$ cat src/rtl/tx_arbiter.sv
// tx_arbiter: round-robin scheduler that shares one serial transmitter
// between NUM_REQ producers. Captures the winner's payload, pulses tx_send,
// follows the transmitter's busy handshake and enforces an inter-frame gap.
// Optional build macro TX_ARBITER_TAG_EN: when defined, the top $clog2(NUM_REQ)
// bits of tx_data carry the granted index instead of payload bits.
module tx_arbiter #(
  parameter int NUM_REQ       = 4,
  parameter int DATA_WIDTH    = 64,
  parameter int GAP_CYCLES    = 16,
  parameter int START_TIMEOUT = 1024
) (
  input  logic                          clk,
  input  logic                          rst,
  input  logic [NUM_REQ-1:0]            req,
  input  logic [NUM_REQ*DATA_WIDTH-1:0] req_data,
  output logic [NUM_REQ-1:0]            grant,
  output logic                          tx_send,
  output logic [DATA_WIDTH-1:0]         tx_data,
  input  logic                          tx_busy,
  output logic [$clog2(NUM_REQ)-1:0]    active_id,
  output logic                          timeout,
  output logic                          idle
);

  localparam int IW = $clog2(NUM_REQ);
  localparam int TW = (START_TIMEOUT > 1) ? $clog2(START_TIMEOUT) : 1;
  localparam int GW = (GAP_CYCLES > 1) ? $clog2(GAP_CYCLES) : 1;
  localparam logic [TW-1:0] T_LAST = TW'(START_TIMEOUT - 1);
  localparam logic [GW-1:0] G_LAST = GW'((GAP_CYCLES > 0) ? GAP_CYCLES - 1 : 0);

  typedef enum logic [2:0] {
    S_IDLE, S_LAUNCH, S_WAIT_START, S_WAIT_DONE, S_GAP
  } state_t;

  state_t                state, state_nxt;
  logic [IW-1:0]         rr_ptr;
  logic [TW-1:0]         start_cnt;
  logic [GW-1:0]         gap_cnt;
  logic [IW-1:0]         pick_idx;
  logic                  pick_vld;
  logic                  capture;
  logic                  to_fire;
  logic [DATA_WIDTH-1:0] cap_data;

  // Counters hold at all-ones instead of wrapping.
  function automatic logic [TW-1:0] sat_inc_t(input logic [TW-1:0] v);
    return (v == '1) ? v : v + 1'b1;
  endfunction

  function automatic logic [GW-1:0] sat_inc_g(input logic [GW-1:0] v);
    return (v == '1) ? v : v + 1'b1;
  endfunction

  // First requester at or above rr_ptr, wrapping around.
  always_comb begin
    int j;
    j        = 0;
    pick_vld = 1'b0;
    pick_idx = '0;
    for (int k = 0; k < NUM_REQ; k++) begin
      j = int'(rr_ptr) + k;
      if (j >= NUM_REQ) j = j - NUM_REQ;
      if (!pick_vld && req[j]) begin
        pick_vld = 1'b1;
        pick_idx = IW'(j);
      end
    end
  end

  // Payload of the winner, optionally tagged with its index for demux.
  always_comb begin
    cap_data = req_data[pick_idx*DATA_WIDTH +: DATA_WIDTH];
`ifdef TX_ARBITER_TAG_EN
    cap_data[DATA_WIDTH-1 -: IW] = pick_idx;
`else
`endif
  end

  // Next-state and strobe decode.
  always_comb begin
    state_nxt = state;
    capture   = 1'b0;
    to_fire   = 1'b0;
    case (state)
      S_IDLE: begin
        if (!tx_busy && pick_vld) begin
          capture   = 1'b1;
          state_nxt = S_LAUNCH;
        end
      end
      S_LAUNCH: state_nxt = S_WAIT_START;
      S_WAIT_START: begin
        if (tx_busy) begin
          state_nxt = S_WAIT_DONE;
        end else if (start_cnt == T_LAST) begin
          to_fire   = 1'b1;
          state_nxt = (GAP_CYCLES == 0) ? S_IDLE : S_GAP;
        end
      end
      S_WAIT_DONE: begin
        if (!tx_busy) state_nxt = (GAP_CYCLES == 0) ? S_IDLE : S_GAP;
      end
      S_GAP: begin
        if (gap_cnt == G_LAST) state_nxt = S_IDLE;
      end
      default: state_nxt = S_IDLE;
    endcase
  end

  // State register; reset abandons any frame in flight.
  always_ff @(posedge clk or posedge rst) begin
    if (rst) state <= S_IDLE;
    else     state <= state_nxt;
  end

  // Registered outputs, capture, round-robin pointer and counters.
  always_ff @(posedge clk or posedge rst) begin
    if (rst) begin
      grant     <= '0;
      tx_send   <= 1'b0;
      timeout   <= 1'b0;
      tx_data   <= '0;
      active_id <= '0;
      rr_ptr    <= '0;
      start_cnt <= '0;
      gap_cnt   <= '0;
    end else begin
      grant   <= capture ? (NUM_REQ'(1) << pick_idx) : '0;
      tx_send <= (state == S_LAUNCH);
      timeout <= to_fire;
      if (capture) begin
        tx_data   <= cap_data;
        active_id <= pick_idx;
        rr_ptr    <= (pick_idx == IW'(NUM_REQ - 1)) ? '0 : pick_idx + 1'b1;
      end
      if (state == S_LAUNCH)          start_cnt <= '0;
      else if (state == S_WAIT_START) start_cnt <= sat_inc_t(start_cnt);
      if (state_nxt == S_GAP && state != S_GAP) gap_cnt <= '0;
      else if (state == S_GAP)                  gap_cnt <= sat_inc_g(gap_cnt);
    end
  end

  assign idle = (state == S_IDLE);

endmodule
$ cat config.mk
export PLATFORM = asap7
export DESIGN_NAME = tx_arbiter
export DESIGN_NICKNAME = d
export VERILOG_FILES = /design/src/rtl/tx_arbiter.sv
export SDC_FILE = /design/constraint.sdc
export NUM_CORES = 1
export LEC_CHECK = 0
export ABC_AREA = 0
export BUFFER_PORTS_ARGS = -buffer_cell BUFx2_ASAP7_75t_R
export CAP_MARGIN = 25
export CORE_MARGIN = 2.5
export CORE_UTILIZATION = 46
export CORNER = TC
export CTS_CLUSTER_DIAMETER = 8
export DETAILED_ROUTE_END_ITERATION = 7
export PLACE_DENSITY = 0.84
export SLEW_MARGIN = 0
export SYNTH_ARGS = -nofsm -noshare
export SYNTH_HDL_FRONTEND = slang
export SYNTH_SLANG_ARGS = --single-unit
$ cat constraint.sdc
# times in ps, capacitances in fF
create_clock -name clk -period 330 [get_ports clk]
set_clock_uncertainty 15 [all_clocks]
set_input_delay 66 -clock clk [delete_from_list [all_inputs] [get_ports clk]]
set_output_delay 66 -clock clk [all_outputs]
set_load 1 [all_outputs]
### Word level (Yosys, flattened, before mapping)

Index checks and enable logic that the tools add are counted.

| word-level totals | value |
|---|---|
| register bits after elaboration | 91 |
| output and inout bits | 73 |

| cells by class | value |
|---|---|
| $add $sub $neg | 10 |
| order comparisons | 8 |
| equal/unequal tests | 11 |
| shifts and indexed selects | 2 |
| muxes and demuxes | 43 |
| reductions and logical operators | 14 |

Operators by type and width:

| kind | number |
|---|---|
| indexed part select 256 x 9 -> 64 bit | 1 |
| < comparator 32 x 4 -> 1 bit (second input constant) | 4 |
| 2-to-1 mux 32 bit | 4 |
| 2-to-1 mux 10 bit | 3 |
| 2-to-1 mux 1 bit | 17 |
| 2-to-1 mux 4 bit | 4 |
| 2-to-1 mux 3 bit | 5 |
| case mux 3 bit (5 select lines) | 1 |
| subtractor 3 x 3 -> 4 bit (second input constant) | 3 |
| adder 10 x 1 -> 10 bit (second input constant) | 1 |
| equality test 10 bit (second input constant) | 1 |
| 2-to-1 mux 2 bit | 5 |
| greater-or-equal comparator 3 bit (second input constant) | 3 |
| binary-select mux 1 bit (select 2 bit) | 4 |
| adder 2 x 2 -> 3 bit (second input constant) | 2 |
| equality test 3 x 2 -> 1 bit (second input constant) | 2 |
| equality test 3 bit (second input constant) | 2 |
| logical AND 1 bit | 5 |
| adder 4 x 1 -> 4 bit (second input constant) | 1 |
| equality test 4 bit (second input constant) | 1 |
| logical NOT 1 bit | 4 |
| inequality test 2 x 1 -> 1 bit (second input constant) | 2 |
| AND reduction 2 bit | 2 |
| nonzero test 2 bit | 2 |
| other kinds (9) | 9 |

### Longest topological paths before layout

Gate-level depths: netlist of the first run.

| logic depth | value |
|---|---|
| depth in word-level cells | 22 |
| depth in mapped cells | 8 |

### Worst setup path after synthesis of the first run

OpenSTA, ideal clock, no wires.

| timing path | value |
|---|---|
| kind | input to register |
| start | input req[2] |
| end | register tx_data[27] |
| setup time | 19.7 ps |
| arrival time | 277.0 ps |
| setup slack | 18.3 ps |
| cell stages on the path | 7 |
| path through | BUFx3 -> OR4x1 -> NAND3x1 -> AO31x2 -> BUFx3 -> OR3x1 -> OA211x2 |

| between the ends | value |
|---|---|
| word-level cells in the longest chain between the ends | 16 |
| elaborated cells on any way between the ends | 30 |

Ends and longest elaborated chain:

| element | line | source |
|---|---|---|
| start, declared | 14 | `input logic [NUM_REQ-1:0] req,` |
| parallel branches: the longest is 16 deep, another holds binary-select mux 1 bit (select 2 bit) | -- |  |
| end signal, assigned | 132 | `tx_data <= cap_data;` |
| end, declared | 18 | `output logic [DATA_WIDTH-1:0] tx_data,` |

Several ways; the timed one is not identified. The select of a mux whose other input is x is not followed.
A chain may end at the register's enable or synchronous reset.

### Final worst setup path of the first run

| timing path | value |
|---|---|
| start | register rr_ptr[1] |
| end | register tx_data[23] |

| between the ends | value |
|---|---|
| word-level cells in the longest chain between the ends | 18 |
| elaborated cells on any way between the ends | 45 |

Ends and longest elaborated chain:

| element | line | source |
|---|---|---|
| start, declared | 36 | `logic [IW-1:0] rr_ptr;` |
| start signal, assigned | 134 | `rr_ptr <= (pick_idx == IW'(NUM_REQ - 1)) ? '0 : pick_idx + 1'b1;` |
| parallel branches: the longest is 18 deep, another holds subtractor 3 x 3 -> 4 bit | -- |  |

Several ways; the timed one is not identified. The select of a mux whose other input is x is not followed.

==> impl_metrics.json, run 1 <==
{
  "dieArea_um2": 398.4,
  "finalWorstSetupSlack_ps": 2.485,
  "synth_top_area_frac": 0.3350,
  "path_class": "reg -> reg",
  "place_ws_ps": 1.346,
  "finalSetupViolations": 0,
  "slew_violations": 0,
  "p_leak_nw": 105.7,
  "hpwl_um": 2958,
  "clockBufferDepth": 2,
  "synthSimpleGateAreaFrac": 0.1994,
  "diodes": 0,
  "synth_compound_area_frac": 0.3383,
  "io_buffers": 335,
  "finalHoldViolCount": 0,
  "period_minus_slack_ps": 327.5,
  "path_clk_slew_ps": 32,
  "regArea_um2": 34.50,
  "ant_nets": 0,
  "p_per_area_nw_per_um2": 15860,
  "cts_tree": "built",
  "synth.avg_cell_area_um2": 0.1256,
  "clockRootBuffer": "BUFx4",
  "worstSkewPairLatency_ps": 68,
  "gp_congestion": 0.5631,
  "synth_xor_area_frac": 0.01402,
  "synthCells": 820,
  "via_per_inst": 7.810,
  "die_h_um": 19.96,
  "grt_pass1_wl_um": 5404,
  "first_iter_violations": 462,
  "drc": 0,
  "synth_comb_area_leader": "compound AO/OA/AOI/OAI gates",
  "h-tree-depth": 3,
  "multi_input_area_um2": 56.88,
  "p_total_w": 0.002151,
  "core_um2": 217.3,
  "required_ps": 377,
  "grt_pass1_vias": 9251,
  "fillerInstances": 1261,
  "start_kind": "flip-flop",
  "ys_top_cells_by_area": "DFFASRHQNx1, OA211x2, BUFx2",
  "fin_setup_tns_ps": 0,
  "dr_total_vias": 10380,
  "yosysUniqueCellTypes": 32,
  "drive_above_1_share": 0.5741,
  "relSlewSlack": 0.6331,
  "synthAdderAreaFrac": 0,
  "hp-class": "in -> reg",
  "grt_max_degree": 68,
  "ys_warn_count": 1,
  "rsz0062_at_grt": "yes",
  "maxCapViolCount": 0,
  "ys_ff_latch": 91,
  "period_share": 0.9925,
  "gr-total-overflow": 0,
  "yosysSeqAreaShare": 0.3350,
  "synth.cell_area_um2": 103.0,
  "drtPass1Iterations": 4,
  "ios": 336,
  "tightest_slew_ps": 117.4,
  "whs_ps": 5.222,
  "cp.arrival_ps": 374,
  "routed_wl_um": 3782,
  "irDropWorstVdd_uv": 5129,
  "grt_usage": 0.1070,
  "synthToLayoutAreaGrowth_pct": 31.73,
  "wire_per_inst_um": 2.846,
  "cts_buffers": 9,
  "fmax_mhz": 3053,
  "end_kind": "flip-flop",
  "initial_core_util": 0.4738,
  "yosysTopAreaCell": "DFFASRHQNx1",
  "chipWidth_um": 19.96,
  "rows": 54,
  "numClockSinks": 91,
  "status": "complete, no violations",
  "critPathMaxFanout": 37,
  "final_nets": 1479
}
## state kept, by name, indices dropped and copies added, names as in the netlist, 2 cells and up
register	flops
gap_cnt	4
state	3
grant	4
tx_data	64
active_id	2
rr_ptr	2
start_cnt	10
## cell usage after synthesis
master	number
OR2x2	4
AO31x2	1
AND2x2	33
BUFx2	78
OR3x1	45
NOR2x1	3
TIEHIx1	1
XNOR2x2	6
BUFx6f	3
AOI221x1	3
BUFx3	14
OR4x1	30
XOR2x2	3
AND3x1	15
AOI21x1	2
INVx1	95
OAI21x1	5
NAND2x1	41
AND3x2	1
BUFx4f	1
OA211x2	217
AO221x1	5
AO32x1	1
AO221x2	1
OA33x2	1
AND4x1	45
AO21x1	47
OR5x1	1
AO22x2	1
OA21x2	24
NAND3x1	2
DFFASRHQNx1	91
## what timing repair did
item	in CTS	in global routing
gates resized for setup	0	4
pin swaps	0	13
setup buffers	2	1
hold endpoints to repair	5	0
hold buffers	1	0
setup endpoints to repair	6	43
gates cloned	0	1
## final timing paths
kind	start	to	slack [ps]	cells after the start
max	rr_ptr[1]$_DFFE_PP0P_	tx_data[23]$_DFFE_PP0P_	2	7
min	tx_busy	timeout$_DFF_PP0_	5	3
max reg2reg	rr_ptr[1]$_DFFE_PP0P_	tx_data[23]$_DFFE_PP0P_	2	7
min reg2reg	active_id[0]$_DFFE_PP0P_	active_id[0]$_DFFE_PP0P_	42	1
max in group asynchronous	rst	tx_data[55]$_DFFE_PP0P_	190	4
min in group asynchronous	rst	tx_data[3]$_DFFE_PP0P_	12	3
## critical path, stage by stage (launching register included)
cell,delay (ps)
DFFASRHQNx1,76
BUFx3,27
OAI21x1,10
AO221x2,48
BUFx10,36
OA211x2,42
OA21x2,24
OR4x1,40
## placed cells by master, fill, tap and decap left out, types with 3 or more instances in the layout
cell type / n
OA21x2: 24
NAND2x1: 41
OR2x2: 4
NOR2x1: 3
AND4x1: 45
INVx3: 3
OR4x1: 30
BUFx2: 336
BUFx3: 34
BUFx4: 10
TIEHIx1: 91
AND3x1: 14
XNOR2x2: 6
AOI221x1: 3
INVx1: 94
OR3x1: 45
XOR2x2: 3
DFFASRHQNx1: 91
OAI21x1: 5
OA211x2: 217
BUFx6f: 17
AO221x1: 5
AO21x1: 47
AND2x2: 32
## metrics by stage
step,util,area (um2),cells
floorplan,-,106.9,910
global placement,0.6110,132.8,1308
detailed placement,0.6110,132.8,1308
CTS,0.6226,135.3,1327
global route,0.6242,135.6,1329
finish,0.6242,135.6,1329
## power by group
group          switching (W)  total, W  internal [W]
registers          0.0000831  0.000586      0.000502
logic               0.000648   0.00137      0.000724
clock network       0.000130  0.000194     0.0000633
## routing by layer
metal | GRT usage | up-vias | wire [um]
M6 | 0 | 0 | 0
M5 | 0.09058 | 6 | 526
M2 | 0.2068 | 5313 | 1117
M7 | 0 | - | 0
M3 | 0.1792 | 1053 | 1514
M4 | 0.05950 | 269 | 623
M1 | - | 3738 | -
## area by class of cell
| type | count | area share |
|---|---|---|
| tie cells | 91 | 0.02935 |
| clock buffers | 9 | 0.006772 |
| inverters | 95 | 0.03085 |
| repair buffers | 391 | 0.2263 |
| well taps | 108 | 0.02322 |
| flip-flops and latches | 91 | 0.2543 |
| multi-input cells | 537 | 0.4193 |
| clock inverters | 7 | 0.009889 |
## cells by family (layout without fill, tap and decap cells)
logic type / count (synthesis) / count (layout)
AND/OR/NAND/NOR: 220 / 220
buffers and inverters: 191 / 502
XOR/XNOR: 9 / 9
other: 1 / 91
AO/OA/AOI/OAI: 308 / 308
flip-flops: 91 / 91
(Power assumes the default switching activity.)
==> run 2, diff against run 1 <==
Settings changed: CORE_UTILIZATION 46 to 55, PLACE_DENSITY 0.84 to 0.93.
Clock period 330 ps to 390 ps, I/O delays scaled along.
==> impl_metrics.json, run 2 (synthesized netlist as in run 1, its figures left out) <==
{
  "status": "complete, no violations",
  "synthToLayoutAreaGrowth_pct": 28.39,
  "cp.arrival_ps": 405,
  "start_kind": "flip-flop",
  "drive_above_1_share": 0.5629,
  "clockBufferDepth": 2,
  "clockRootBuffer": "BUFx4",
  "cts_resized": 0,
  "fin_setup_tns_ps": 0,
  "first_iter_violations": 406,
  "drc": 0,
  "place_ws_ps": 26.83,
  "diodes": 0,
  "maxCapViolCount": 0,
  "cts_buffers": 9,
  "chipWidth_um": 18.68,
  "initial_core_util": 0.5719,
  "r2r_cells": 5,
  "via_per_inst": 8.062,
  "tightest_slew_ps": 160.0,
  "required_ps": 437,
  "hp-class": "in -> reg",
  "rsz0062_at_grt": "no",
  "holdPathStages": 3,
  "cts_tree": "built",
  "grt_usage": 0.1215,
  "drtPass1Iterations": 4,
  "slowest_stage": "DFFASRHQNx1",
  "dieArea_um2": 349.0,
  "path_clk_slew_ps": 32,
  "grtUsagem3": 0.2138,
  "rows": 49,
  "layout_common_cells": "BUFx2, OA211x2, INVx1, DFFASRHQNx1, TIEHIx1",
  "largest_reg_flops": 64,
  "ff2ff_setup_slack_ps": 32,
  "period_minus_slack_ps": 358.3,
  "finalHoldViolCount": 0,
  "dr_total_vias": 10400,
  "irDropWorstVdd_uv": 5459,
  "max_flop_register": "tx_data",
  "worst_path_most_repeated_cell": "OA211x2",
  "slew_violations": 0,
  "relSlewSlack": 0.4999,
  "use_m4": 0.06813,
  "grt_max_degree": 88,
  "p_per_area_nw_per_um2": 13470,
  "top_usage_layer": "M2",
  "max_stage_delay_ps": 93,
  "r2r-end": "tx_data[37]$_DFFE_PP0P_",
  "h-tree-depth": 3,
  "cts_setup_buffers": 0,
  "cp_cell_sequence": "AO22x2, BUFx10, OA211x2, OR3x1, OA211x2",
  "core_um2": 180.0,
  "ant_nets": 0,
  "hpwl_um": 2820,
  "gr-total-overflow": 0,
  "period_share": 0.9187,
  "grt_pass1_vias": 9306,
  "numClockSinks": 91,
  "end_kind": "flip-flop",
  "wire_per_inst_um": 2.898,
  "grt_pass1_wl_um": 5289,
  "min_to": "timeout$_DFF_PP0_",
  "ios": 336,
  "final_nets": 1450,
  "die_h_um": 18.68,
  "multi_input_area_um2": 56.80,
  "hold_start": "tx_busy",
  "critPathMaxFanout": 87,
  "p_leak_nw": 101.0,
  "gp_congestion": 0.6044,
  "gr-usage-m2": 0.2273,
  "timing.rr.start": "rr_ptr[0]$_DFFE_PP0P_",
  "path_class": "reg -> reg",
  "worstSkewPairLatency_ps": 68,
  "reg_top3": "tx_data (64), start_cnt (10)",
  "regArea_um2": 34.50,
  "postCtsHoldBufs": 0,
  "fmax_mhz": 2791,
  "fillerInstances": 947,
  "routed_wl_um": 3739,
  "finalWorstSetupSlack_ps": 31.71,
  "finalSetupViolations": 0,
  "placedInstanceArea_um2": 130.0,
  "final_common_cell": "BUFx2",
  "fin_area_um2": 132.2,
  "io_buffers": 335
}
[run 2: report_power, final]
part | switching [W] | internal (W)
sequential | 0.0000783 | 0.000425
clock | 0.000115 | 0.0000555
combinational | 0.000533 | 0.000574
total | 0.000727 | 0.00105
[run 2: worst max path at each step]
stage | startpoint | end | cells after the start | slack [ps]
3_3_place_gp | req[1] | tx_data[40]$_DFFE_PP0P_ | 7 | 31
5_1_grt | rr_ptr[1]$_DFFE_PP0P_ | tx_data[20]$_DFFE_PP0P_ | 7 | 27
6_report | rr_ptr[0]$_DFFE_PP0P_ | tx_data[37]$_DFFE_PP0P_ | 5 | 32
3_5_place_dp | req[1] | tx_data[40]$_DFFE_PP0P_ | 7 | 27
4_1_cts | rr_ptr[1]$_DFFE_PP0P_ | tx_data[58]$_DFFE_PP0P_ | 7 | 50
2_1_floorplan | rst | active_id[0]$_DFFE_PP0P_ | 1 | 57
[run 2: through the flow]
stage	utilization	hold WS (ps)	std cells	power [W]
floorplan	-	40.01	910	0.001377
global placement	0.7223	41.84	1274	0.001598
detailed placement	0.7223	42.46	1274	0.001610
CTS	0.7343	12.48	1290	0.001778
global route	0.7343	10.79	1290	0.001842
finish	0.7343	15.88	1290	0.001781
[run 2: cell type report]
class,instances,share of cell area
Multi-Input combinational cell,537,0.4297
Clock buffer,9,0.006948
Tie cell,91,0.03011
Inverter,95,0.03165
Timing Repair Buffer,362,0.2097
Sequential cell,91,0.2609
Tap cell,98,0.02162
Clock inverter,7,0.009375
[run 2: worst max-delay path: cells and delay by family, from the launching register on]
| family | cells | cell delay [ps] |
|---|---|---|
| buf+inv | 1 | 31 |
| flops | 1 | 93 |
| compound gates | 3 | 137 |
| simple gates | 1 | 29 |
[run 2: routing by layer]
layer | vias to the layer above | wire length [um]
M5 | 2 | 509
M7 | - | 0
M2 | 5253 | 982
M1 | 3680 | -
M6 | 0 | 0
M4 | 274 | 693
M3 | 1191 | 1553
